**src/rtl/latch_bank_pkg.sv**
```systemverilog
// Shared types and default sizing for the latch bank sequencer.
package latch_bank_pkg;

  typedef enum logic [2:0] {
    IDLE,
    SETUP,
    OPEN,
    HOLD,
    CLR
  } lb_state_e;

  localparam int N_LANES_DEF  = 8;
  localparam int W_DEF        = 8;
  localparam int OPEN_CYC_DEF = 2;

endpackage

```
**src/rtl/latch_bank_sched_rr_arbiter.sv**
```systemverilog
// Combinational round-robin arbiter: the search starts at ptr and wraps modulo N.
module rr_arbiter #(
  parameter int N     = 8,
  parameter int IDX_W = (N > 1) ? $clog2(N) : 1
) (
  input  logic [N-1:0]     req,
  input  logic [IDX_W-1:0] ptr,
  output logic [N-1:0]     gnt,
  output logic [IDX_W-1:0] idx,
  output logic             valid
);

  int               k;
  logic [IDX_W-1:0] k_idx;

  always_comb begin
    gnt   = '0;
    idx   = '0;
    valid = 1'b0;
    k     = 0;
    k_idx = '0;
    for (int i = 0; i < N; i++) begin
      k = int'(ptr) + i;
      if (k >= N) k = k - N;
      k_idx = IDX_W'(k);
      if (!valid && req[k_idx]) begin
        valid      = 1'b1;
        gnt[k_idx] = 1'b1;
        idx        = k_idx;
      end
    end
  end

endmodule

```
**src/rtl/latch_bank_sched.sv**
```systemverilog
// Sequences setup/open/hold write phases and bank-wide clears for a bank of
// level-sensitive latches sharing one data bus; every output is registered.
module latch_bank_sched
  import latch_bank_pkg::*;
#(
  parameter int  N_LANES  = N_LANES_DEF,
  parameter int  W        = W_DEF,
  parameter int  OPEN_CYC = OPEN_CYC_DEF,
  localparam int IDX_W    = (N_LANES > 1) ? $clog2(N_LANES) : 1
) (
  input  logic                 i_clk,
  input  logic                 i_arst_n,
  input  logic [N_LANES-1:0]   i_req,
  input  logic [N_LANES*W-1:0] i_wdata,
  input  logic                 i_clr,
  output logic [N_LANES-1:0]   o_ack,
  output logic                 o_busy,
  output logic [N_LANES-1:0]   o_en,
  output logic [W-1:0]         o_d,
  output logic                 o_lat_rst,
  output logic [IDX_W-1:0]     o_gnt_idx
);

  localparam logic [3:0] CNT_LOAD = 4'(OPEN_CYC - 1);

  lb_state_e          state_q, state_d;
  logic [3:0]         cnt_q, cnt_d;
  logic               clr_sticky_q, clr_sticky_d;
  logic [IDX_W-1:0]   ptr_q, ptr_d;
  logic [N_LANES-1:0] gnt_oh_q, gnt_oh_d;
  logic [IDX_W-1:0]   gnt_idx_d;
  logic [W-1:0]       d_d;
  logic [N_LANES-1:0] en_d, ack_d;
  logic               busy_d, lat_rst_d;

  logic [N_LANES-1:0] arb_gnt;
  logic [IDX_W-1:0]   arb_idx;
  logic               arb_valid;
  logic [W-1:0]       wdata_sel;

  rr_arbiter #(.N(N_LANES), .IDX_W(IDX_W)) u_arb (
    .req   (i_req),
    .ptr   (ptr_q),
    .gnt   (arb_gnt),
    .idx   (arb_idx),
    .valid (arb_valid)
  );

  always_comb begin
    wdata_sel = '0;
    for (int i = 0; i < N_LANES; i++) begin
      if (arb_idx == IDX_W'(i)) wdata_sel = i_wdata[i*W +: W];
    end
  end

  always_ff @(posedge i_clk or negedge i_arst_n) begin
    if (!i_arst_n) state_q <= IDLE;
    else           state_q <= state_d;
  end

  // Outputs are registered from the next-state decode so they line up with the state.
  always_comb begin
    state_d      = state_q;
    cnt_d        = cnt_q;
    clr_sticky_d = clr_sticky_q;
    ptr_d        = ptr_q;
    gnt_oh_d     = gnt_oh_q;
    gnt_idx_d    = o_gnt_idx;
    d_d          = o_d;

    if (i_clr && (state_q == SETUP || state_q == OPEN || state_q == HOLD))
      clr_sticky_d = 1'b1;

    case (state_q)
      IDLE: begin
        if (i_clr || clr_sticky_q) begin
          state_d = CLR;
          cnt_d   = CNT_LOAD;
        end else if (arb_valid) begin
          state_d   = SETUP;
          gnt_oh_d  = arb_gnt;
          gnt_idx_d = arb_idx;
          d_d       = wdata_sel;
          ptr_d     = (arb_idx == IDX_W'(N_LANES - 1)) ? '0 : arb_idx + IDX_W'(1);
        end
      end
      SETUP: begin
        state_d = OPEN;
        cnt_d   = CNT_LOAD;
      end
      OPEN: begin
        if (cnt_q == '0) state_d = HOLD;
        else             cnt_d   = cnt_q - 4'd1;
      end
      HOLD: state_d = IDLE;
      CLR: begin
        if (cnt_q == '0) begin
          state_d      = IDLE;
          clr_sticky_d = 1'b0;
        end else begin
          cnt_d = cnt_q - 4'd1;
        end
      end
      default: state_d = IDLE;
    endcase

    en_d      = (state_d == OPEN) ? gnt_oh_d : '0;
    ack_d     = (state_d == HOLD) ? gnt_oh_d : '0;
    lat_rst_d = (state_d == CLR);
    busy_d    = (state_d != IDLE);
  end

  always_ff @(posedge i_clk or negedge i_arst_n) begin
    if (!i_arst_n) begin
      cnt_q        <= '0;
      clr_sticky_q <= 1'b0;
      ptr_q        <= '0;
      gnt_oh_q     <= '0;
      o_gnt_idx    <= '0;
      o_d          <= '0;
      o_en         <= '0;
      o_ack        <= '0;
      o_lat_rst    <= 1'b0;
      o_busy       <= 1'b0;
    end else begin
      cnt_q        <= cnt_d;
      clr_sticky_q <= clr_sticky_d;
      ptr_q        <= ptr_d;
      gnt_oh_q     <= gnt_oh_d;
      o_gnt_idx    <= gnt_idx_d;
      o_d          <= d_d;
      o_en         <= en_d;
      o_ack        <= ack_d;
      o_lat_rst    <= lat_rst_d;
      o_busy       <= busy_d;
    end
  end

endmodule

```
**config.mk**
```make
export PLATFORM = asap7
export DESIGN_NAME = latch_bank_sched
export DESIGN_NICKNAME = d
export VERILOG_FILES = /design/src/rtl/latch_bank_pkg.sv /design/src/rtl/latch_bank_sched_rr_arbiter.sv /design/src/rtl/latch_bank_sched.sv
export SDC_FILE = /design/constraint.sdc
export NUM_CORES = 1
export LEC_CHECK = 0
export BUFFER_PORTS_ARGS = -buffer_cell BUFx2_ASAP7_75t_R
export CAP_MARGIN = 20
export CORE_ASPECT_RATIO = 0.6
export CORE_MARGIN = 1
export CORE_UTILIZATION = 50
export CORNER = TC
export CTS_BUF_LIST = BUFx4_ASAP7_75t_R BUFx8_ASAP7_75t_R BUFx16f_ASAP7_75t_R
export DETAILED_ROUTE_END_ITERATION = 7
export GPL_TIMING_DRIVEN = 0
export PLACE_DENSITY = 0.85
export SLEW_MARGIN = 20
export SYNTH_ARGS = -nofsm -noshare
export SYNTH_HDL_FRONTEND = slang
export SYNTH_HIERARCHICAL = 1
export SYNTH_MINIMUM_KEEP_SIZE = 0
export SYNTH_SLANG_ARGS = --single-unit
```
**constraint.sdc**
```tcl
# times in ps, capacitances in fF
create_clock -name i_clk -period 710 [get_ports i_clk]
set_input_delay 142 -clock i_clk [delete_from_list [all_inputs] [get_ports i_clk]]
set_output_delay 142 -clock i_clk [all_outputs]
set_load 5 [all_outputs]
```
==> flow_metrics.py, run 1 <==
metrics = {
    "status": {
        "status": "completed",
    },
    "synthesis": {
        "ys_ff_latch": 47,
        "synthTopCellsByArea": "DFFASRHQNx1 31%, AND2x2 7.9%, AO21x1 4.9%, NAND2x1 4.2%, OA21x2 4.1%",
        "synth_cells": 449,
        "yosys.area.top_type_share": 0.309,
        "synthArstFlopShare": 1.00,
        "yosysSeqAreaShare": 0.309,
        "syn_area_per_cell_um2": 0.128,
        "ys.flop_type": "DFFASRHQNx1",
        "synth.most_common_cell": "AND2x2",
        "yosysUniqueCellTypes": 39,
        "synth_warnings": 33,
        "netlist_area_um2": 57.7,
        "yosys.area.top_type": "DFFASRHQNx1",
        "ys_top_cells_by_count": "52 x AND2x2, 50 x INVx1, 47 x DFFASRHQNx1",
    },
    "worst_setup_path": {
        "worstPathArrival_ps": 680,
        "critical-path-max-stage-delay_ps": 61,
        "cp_cell_sequence": "INVx1 > BUFx6f > INVx1 > AO21x1 > BUFx2 > AOI221x1 > AND4x2 > AND5x1 > BUFx3 > AO32x1 > OR3x1 > INVx1 > AND2x2 > AO22x1 > OR4x1 > OA211x2",
        "r2r_slack_ps": 87,
        "reg2reg_from": "ptr_q[1]$_DFFE_PN0P_",
        "cp-end-kind": "flip-flop",
        "rr_worst_depth": 16,
        "worst_path_most_repeated_cell": "INVx1",
        "cp_max_fo": 10,
        "r2r_end": "o_d[0]$_DFFE_PN0P_",
        "critPathSlowestCell": "DFFASRHQNx1",
        "cp_data_required_time_ps": 767,
        "critPathKind": "flip-flop to flip-flop",
        "crit_path_start_kind": "flip-flop",
    },
    "worst_hold_path": {
        "hp-start": "cnt_q[3]$_DFFE_PN0P_",
        "hold_path_end": "cnt_q[3]$_DFFE_PN0P_",
        "hold_path.class": "flip-flop to flip-flop",
        "hold_path_depth": 1,
    },
    "clocking": {
        "worstSkewPairLatency_ps": 59,
        "clock_sinks": 47,
        "cts_buffers": 5,
        "ctsHoldBuffers": 0,
        "cts_tree": "done",
        "clkSlewWorstSetupHoldPaths_ps": 29,
        "cts.repair_timing.setup_buffer_count": 0,
        "htree_num_levels": 2,
        "clock_path_buffers": 2,
        "clockRootBuffer": "BUFx4",
        "cts-resized-gates": 0,
    },
    "timing": {
        "slew_headroom": 0.337,
        "finalCritPeriodShare": 0.877,
        "rsz0062_at_grt": "false",
        "fin_tns_setup_ps": 0,
        "fin_skew_ps": 3.81,
        "setup_viol": 0,
        "fmax_mhz": 1610,
        "finalMaxSlewViolations": 0,
        "worstMarginPinSlew_ps": 212,
        "finalHoldViolations": 0,
        "period_minus_slack_ps": 623,
    },
    "drt": {
        "routed-via-count": 5182,
        "viasPerCell": 7.78,
        "final_antenna_net_count": 0,
        "wl_per_cell_um": 2.19,
        "first_iter_violations": 159,
        "drc": 0,
        "wirelength_mm": 1.46,
        "first_pass_iters": 4,
    },
    "die": {
        "pin_count": 104,
        "fp.dieH_um": 10.3,
        "dieArea_um2": 164,
        "rows": 30,
        "chipWidth_um": 15.9,
        "core_area_um2": 112,
        "start_util": 0.515,
    },
    "global_route": {
        "gr-total-overflow": 0,
        "grt_pass1_vias": 4601,
        "grt_max_degree": 48,
        "grt_pass1_wl_mm": 2.29,
        "m4_usage": 0.0491,
        "globalRoutem3Util": 0.181,
        "grt_busiest_layer": "M2",
        "grt_util_all_layers": 0.106,
        "grt_use_m2": 0.270,
    },
    "final_layout": {
        "synthToLayoutAreaGrowth_pct": 20.9,
        "final_util": 0.623,
        "drive_gt1_frac": 0.446,
        "diodes": 0,
        "layout.nets": 680,
    },
    "placement": {
        "port-buffer-count": 103,
        "gp_congestion": 0.645,
        "dp_hpwl_mm": 1.16,
    },
    "run": {
        "drv_cap": 0,
    },
}
-- placed cells by master (no fill, tap or decap), drive strengths merged, types with 5 or more instances in the layout --
master and instances:
NAND2 28, AO221 11, OA21 23, AO32 15, OA22 7, OR4 8, AO22 17, BUF 133
DFFASRHQN 47, INV 56, AO222 8, AOI22 5, AND3 17, TIEHI 47, OR3 23, AND4 9
OA211 16, NOR2 16, XNOR2 6, AO21 32, AND2 62
-- state kept, by name, summed over array words and instances, names as in the netlist --
register	cells
clr_sticky_q	1
cnt_q	4
gnt_oh_q	8
o_ack	8
o_busy	1
o_d	8
o_en	8
o_gnt_idx	3
o_lat_rst	1
ptr_q	3
state_q	2
-- critical path: cells and delay by family (launching register included) --
family | cells | cell delay, ps
AND/OR/NAND/NOR | 5 | 215
AO/OA/AOI/OAI | 5 | 156
flip-flops | 1 | 61
buffers and inverters | 6 | 181
-- area by class of cell --
type / count / area [um^2]
clock inverter: 3 / 0.292
sequential: 47 / 17.8
clock buffer: 5 / 0.510
buffer: 25 / 2.73
fill: 579 / 42.2
timing repair buffer: 103 / 7.51
inverter: 53 / 2.39
tie: 47 / 2.06
multi-input combinational: 323 / 34.7
tap: 60 / 1.75
-- worst max-delay path by stage --
stage,startpoint,endpoint,slack [ps],cells after the start
global placement,i_req[6],o_d[0]$_DFFE_PN0P_,75,15
detailed placement,i_req[6],o_d[0]$_DFFE_PN0P_,70,15
finish,ptr_q[1]$_DFFE_PN0P_,o_d[0]$_DFFE_PN0P_,87,16
global route,ptr_q[1]$_DFFE_PN0P_,o_d[0]$_DFFE_PN0P_,77,16
CTS,ptr_q[1]$_DFFE_PN0P_,o_d[0]$_DFFE_PN0P_,100,16
floorplan,i_req[6],o_d[0]$_DFFE_PN0P_,139,14
-- cells by family (layout without fill, tap and decap cells) --
family,after synthesis,after routing,share of synthesized area
AND/OR/NAND/NOR,171,171,0.281
buffers and inverters,78,189,0.0887
XOR/XNOR,7,7,0.0195
other,1,47,0.000758
flip-flops,47,47,0.309
AO/OA/AOI/OAI,145,145,0.301
-- routing by layer --
layer | routed length (um) | share of wire | up-vias
M1 | - | - | 1889
M2 | 503 | 0.34 | 2630
M3 | 601 | 0.41 | 587
M4 | 308 | 0.21 | 70
M5 | 44 | 0.030 | 6
M6 | 1 | 0.00069 | 0
M7 | 0 | 0 | -
-- metrics by stage --
stage,area (um^2),hold WS (ps),setup slack (ps),std cells
CTS,69.8,54.4,99.8,666
detailed placement,68.9,55.7,69.8,658
finish,69.8,54.5,87.0,666
floorplan,59.7,53.2,139,495
global route,69.8,56.9,77.2,666
global placement,68.9,54.6,74.7,658
Power of run 1 is left out: the tool's default activity adds up to more than one toggle a clock period on the data nets, which glitch-free logic cannot reach.
==> inputs of run 2 (changes only) <==
- CTS_CLUSTER_DIAMETER: unset -> 20
- SYNTH_HIERARCHICAL: 1 -> unset
- SYNTH_MINIMUM_KEEP_SIZE: 0 -> unset
- clock period: 710 -> 755 ps (I/O delays scaled with it)
==> run 2 against run 1 <==
Setup slack gained 130 ps. Clock-buffer cell count unchanged. Highest routed layer is now M5. Final cell count fell by 5.0%. Clock skew fell by 0.19 ps. Global-route usage up 0.89 points. Largest cell class unchanged. Flip-flop and latch count unchanged. Critical endpoint is now o_d[2]$_DFFE_PN0P_. First-iteration DRC count fell by 34%. Non-clock buffer count rose by 1. Fmax up 16%. Utilization is 1.2 points higher.
==> flow_metrics.py, run 2 <==
metrics = {
    "synthesis": {
        "synth_warnings": 1,
        "netlist_area_um2": 54.3,
        "ys_ff_latch": 47,
        "yosys.area.top_type": "DFFASRHQNx1",
        "yosys.area.top_type_share": 0.328,
        "synthTopCellsByArea": "DFFASRHQNx1 33%, AND2x2 8.7%, NAND2x1 4.8%, INVx1 4.1%, AND3x1 4.0%",
        "ys.flop_type": "DFFASRHQNx1",
        "synth.most_common_cell": "AND2x2",
        "yosysSeqAreaShare": 0.328,
        "synth_cells": 418,
        "synthArstFlopShare": 1.00,
        "syn_area_per_cell_um2": 0.130,
        "yosysUniqueCellTypes": 42,
        "ys_top_cells_by_count": "54 x AND2x2, 51 x INVx1, 47 x DFFASRHQNx1",
    },
    "placement": {
        "dp_hpwl_mm": 1.16,
        "gp_congestion": 0.589,
        "port-buffer-count": 103,
    },
    "global_route": {
        "grt_max_degree": 48,
        "grt_pass1_wl_mm": 2.27,
        "grt_util_all_layers": 0.115,
        "grt_pass1_vias": 4425,
        "gr-total-overflow": 0,
    },
    "clocking": {
        "cts-resized-gates": 0,
        "clockRootBuffer": "BUFx4",
        "clock_path_buffers": 2,
        "cts_tree": "done",
        "htree_num_levels": 2,
        "clkSlewWorstSetupHoldPaths_ps": 31,
        "cts_buffers": 5,
        "ctsHoldBuffers": 0,
        "cts.repair_timing.setup_buffer_count": 0,
        "clock_sinks": 47,
        "worstSkewPairLatency_ps": 60,
    },
    "die": {
        "chipWidth_um": 15.5,
        "start_util": 0.518,
        "pin_count": 104,
        "rows": 29,
        "fp.dieH_um": 10.1,
        "dieArea_um2": 156,
        "core_area_um2": 105,
    },
    "timing": {
        "slew_headroom": 0.345,
        "setup_viol": 0,
        "fin_skew_ps": 3.62,
        "finalMaxSlewViolations": 0,
        "period_minus_slack_ps": 537,
        "finalCritPeriodShare": 0.711,
        "fin_tns_setup_ps": 0,
        "rsz0062_at_grt": "false",
        "worstMarginPinSlew_ps": 210,
        "fmax_mhz": 1860,
        "finalHoldViolations": 0,
    },
    "drt": {
        "wl_per_cell_um": 2.33,
        "routed-via-count": 4875,
        "route.m4.wl_um": 265,
        "viasPerCell": 7.70,
        "wl_m2_um": 512,
        "final_antenna_net_count": 0,
        "m3_length_um": 639,
        "drc": 0,
        "first_iter_violations": 105,
        "top_layer": "M5",
        "wirelength_mm": 1.47,
        "first_pass_iters": 4,
    },
    "worst_setup_path": {
        "cp_max_fo": 10,
        "rr_worst_depth": 14,
        "critPathSlowestCell": "DFFASRHQNx1",
        "cp_data_required_time_ps": 799,
        "reg2reg_from": "ptr_q[1]$_DFFE_PN0P_",
        "worstPathArrival_ps": 581,
        "critPathKind": "flip-flop to flip-flop",
        "critical-path-max-stage-delay_ps": 63,
        "r2r_slack_ps": 218,
        "cp_cell_sequence": "BUFx6f > BUFx12f > INVx2 > AO21x1 > AOI211x1 > NAND2x1 > OR4x1 > OR3x1 > NAND3x1 > BUFx3 > AND3x1 > AO32x1 > AO221x1 > OA31x2",
        "r2r_end": "o_d[2]$_DFFE_PN0P_",
        "cp-end-kind": "flip-flop",
        "crit_path_start_kind": "flip-flop",
    },
    "final_layout": {
        "diodes": 0,
        "layout_commonest_cell": "BUFx2",
        "layout.nets": 649,
        "layout_common_cells": "118 x BUFx2, 54 x AND2x2, 51 x INVx1",
        "fillers": 530,
        "drive_gt1_frac": 0.449,
        "synthToLayoutAreaGrowth_pct": 22.6,
    },
    "status": {
        "status": "completed",
    },
    "worst_hold_path": {
        "hold_path_end": "gnt_oh_q[3]$_DFF_PN0_",
        "hp-start": "gnt_oh_q[3]$_DFF_PN0_",
        "hold_path.class": "flip-flop to flip-flop",
        "hold_path_depth": 1,
    },
    "run": {
        "drv_cap": 0,
    },
}
[run 2: critical path: cells and delay by family (launching register included)]
family                 cells  cell delay (ps)
AOI/OAI and AO/OA          5              157
DFF                        1               63
and+or+nand+nor            5              191
buffers and inverters      4              103
[run 2: worst max-delay path by stage]
stage / startpoint / to / depth (start not counted)
4_1_cts: ptr_q[1]$_DFFE_PN0P_ / o_d[2]$_DFFE_PN0P_ / 14
6_report: ptr_q[1]$_DFFE_PN0P_ / o_d[2]$_DFFE_PN0P_ / 14
3_5_place_dp: i_req[1] / o_d[2]$_DFFE_PN0P_ / 13
5_1_grt: ptr_q[1]$_DFFE_PN0P_ / o_d[2]$_DFFE_PN0P_ / 14
3_3_place_gp: i_req[0] / o_d[2]$_DFFE_PN0P_ / 13
2_1_floorplan: i_req[4] / o_d[6]$_DFFE_PN0P_ / 13
[run 2: metal layers]
layer / track usage / vias up
M1: - / 1758
M2: 0.279 / 2532
M3: 0.209 / 511
M4: 0.0425 / 74
M5: 0.0311 / 0
M6: 0 / 0
M7: 0 / -
[run 2: cell families (layout without fill, tap and decap cells)]
group | after synthesis | in the layout | synth area share
buf+inv | 79 | 190 | 0.0897
flops | 47 | 47 | 0.328
other cells | 1 | 47 | 0.000805
compound gates | 118 | 118 | 0.281
simple gates | 166 | 166 | 0.280
xor+xnor | 7 | 7 | 0.0207
[run 2: final cells by class]
class,count,area (um^2),share of cell area
plain buffers,26,2.52,0.0379
clock buffers,5,0.510,0.00766
clock inverters,3,0.554,0.00832
inverters,53,2.35,0.0353
multi-input cells,291,31.6,0.474
flip-flops and latches,47,17.8,0.268
well taps,58,1.69,0.0254
tie cells,47,2.06,0.0309
repair buffers,103,7.51,0.113
[run 2: through the flow]
stage / util / hold WS [ps] / instance area (um^2) / setup slack (ps) / instances
2_1_floorplan: - / 53.9 / 56.3 / 229 / 464
3_3_place_gp: 0.625 / 55.3 / 65.5 / 175 / 625
6_report: 0.635 / 56.7 / 66.6 / 218 / 633
5_1_grt: 0.635 / 59.1 / 66.6 / 204 / 633
4_1_cts: 0.635 / 55.8 / 66.6 / 226 / 633
3_5_place_dp: 0.625 / 57.1 / 65.5 / 168 / 625
Power of run 2 is left out for the same reason.
==> inputs of run 3 (changes only) <==
- clock period: 755 -> 520 ps (I/O delays scaled with it)
==> run 3 against run 2 <==
Sequential share of layout area fell by 0.41 points. Hold slack worse by 0.20 ps. Fmax increased by 4.1%. Wire length increased by 1.1%. Largest cell class unchanged.
==> flow_metrics.py, run 3 (synthesis gave the netlist of run 2 again) <==
metrics = {
    "worst_setup_path": {
        "reg2reg_from": "ptr_q[1]$_DFFE_PN0P_",
        "cp_max_fo": 10,
        "r2r_end": "o_d[5]$_DFFE_PN0P_",
        "crit_family": "compound AO/OA/AOI/OAI gates",
        "critPathBufInv": 3,
        "cp_cell_sequence": "BUFx6f > BUFx12f > AND2x2 > AO21x2 > AO221x1 > OR4x1 > OAI21x1 > AOI221x1 > AND3x1 > BUFx3 > AND2x2 > AO33x2 > OR3x1 > OA22x2",
        "critPathKind": "flip-flop to flip-flop",
        "rr_worst_depth": 14,
        "r2r_slack_ps": 4,
        "worstPathArrival_ps": 574,
        "worst_path_most_repeated_cell": "AND2x2",
        "cp-end-kind": "flip-flop",
        "crit_path_start_kind": "flip-flop",
        "cp_data_required_time_ps": 578,
        "critical-path-max-stage-delay_ps": 65,
        "critPathSlowestCell": "DFFASRHQNx1",
    },
    "die": {
        "dieArea_um2": 156,
        "core_area_um2": 105,
        "start_util": 0.518,
        "fp.dieH_um": 10.1,
        "chipWidth_um": 15.5,
        "rows": 29,
        "pin_count": 104,
    },
    "timing": {
        "setup_viol": 0,
        "fin_skew_ps": 4.03,
        "period_minus_slack_ps": 516,
        "slew_headroom": 0.347,
        "finalMaxSlewViolations": 0,
        "fmax_mhz": 1940,
        "finalCritPeriodShare": 0.992,
        "finalHoldViolations": 0,
        "worstMarginPinSlew_ps": 209,
    },
    "status": {
        "status": "completed",
    },
    "clocking": {
        "cts_tree": "done",
        "worstSkewPairLatency_ps": 61,
        "clock_sinks": 47,
        "clockRootBuffer": "BUFx4",
        "cts_buffers": 5,
        "htree_num_levels": 2,
        "clkSlewWorstSetupHoldPaths_ps": 31,
        "clock_path_buffers": 2,
        "ctsHoldBuffers": 0,
    },
    "final_layout": {
        "multi_input_area_um2": 31.7,
        "drive_gt1_frac": 0.468,
        "synthToLayoutAreaGrowth_pct": 24.5,
        "layout_common_cells": "116 x BUFx2, 54 x AND2x2, 51 x INVx1",
        "fillers": 527,
        "diodes": 0,
        "layout.nets": 657,
        "layout_commonest_cell": "BUFx2",
        "fin_area_um2": 67.6,
        "seqCellArea_um2": 17.8,
    },
    "drt": {
        "first_pass_iters": 4,
        "wl_per_cell_um": 2.32,
        "viasPerCell": 7.73,
        "routed-via-count": 4953,
        "final_antenna_net_count": 0,
        "wirelength_mm": 1.49,
        "drc": 0,
        "first_iter_violations": 157,
    },
    "placement": {
        "port-buffer-count": 103,
        "dp_hpwl_mm": 1.16,
        "gp_congestion": 0.589,
        "dpl-instance-area_um2": 65.5,
    },
    "run": {
        "drv_cap": 0,
    },
    "worst_hold_path": {
        "hold_path_end": "gnt_oh_q[3]$_DFF_PN0_",
        "hp-start": "gnt_oh_q[3]$_DFF_PN0_",
        "hold_path.class": "flip-flop to flip-flop",
        "hold_path_depth": 1,
    },
    "global_route": {
        "grt_pass1_vias": 4443,
        "gr-total-overflow": 0,
        "grt_max_degree": 48,
        "grt_pass1_wl_mm": 2.28,
        "grt_util_all_layers": 0.115,
    },
}
-- run 3: worst max-delay path by stage --
stage                     slack [ps]            startpoint                 end  cells past startpoint
after floorplan                   41              i_req[4]  o_d[6]$_DFFE_PN0P_                     13
after CTS                          2  ptr_q[1]$_DFFE_PN0P_  o_d[2]$_DFFE_PN0P_                     14
after global placement           -13              i_req[0]  o_d[2]$_DFFE_PN0P_                     13
final                              4  ptr_q[1]$_DFFE_PN0P_  o_d[5]$_DFFE_PN0P_                     14
after global routing              -1  ptr_q[1]$_DFFE_PN0P_  o_d[5]$_DFFE_PN0P_                     14
after detailed placement         -20              i_req[1]  o_d[2]$_DFFE_PN0P_                     13
-- run 3: routing by layer --
metal	vias to the layer above	share of wire	wire (um)	global-route usage
M1	1774	-	-	-
M2	2520	0.33	491	0.280
M3	570	0.43	644	0.210
M4	87	0.19	289	0.0433
M5	2	0.044	65	0.0311
M6	0	0	0	0
M7	-	0	0	0
-- run 3: what timing repair did --
action	in CTS	in global routing
gates resized for setup	0	13
setup endpoints to repair	1	13
pin swaps	2	7
setup buffers	3	5
-- run 3: metrics by stage --
| stage | hold WS, ps | TNS, ps | instances | utilization | setup slack [ps] |
|---|---|---|---|---|---|
| 3_3_place_gp | 55.3 | -24.8 | 625 | 0.625 | -12.9 |
| 6_report | 56.5 | 0 | 641 | 0.645 | 4.42 |
| 2_1_floorplan | 53.9 | 0 | 464 | - | 40.7 |
| 4_1_cts | 55.8 | 0 | 636 | 0.638 | 1.52 |
| 5_1_grt | 59.1 | -1.22 | 641 | 0.645 | -1.22 |
| 3_5_place_dp | 57.1 | -70.9 | 625 | 0.625 | -20.2 |
-- run 3: area by class of cell --
type / count / area share
buffer: 26 / 0.0399
clock buffer: 5 / 0.00755
clock inverter: 3 / 0.00819
inverter: 53 / 0.0349
multi-input combinational: 291 / 0.469
sequential: 47 / 0.263
tap: 58 / 0.0250
tie: 47 / 0.0304
timing repair buffer: 111 / 0.121
Power of run 3 is left out for the same reason.
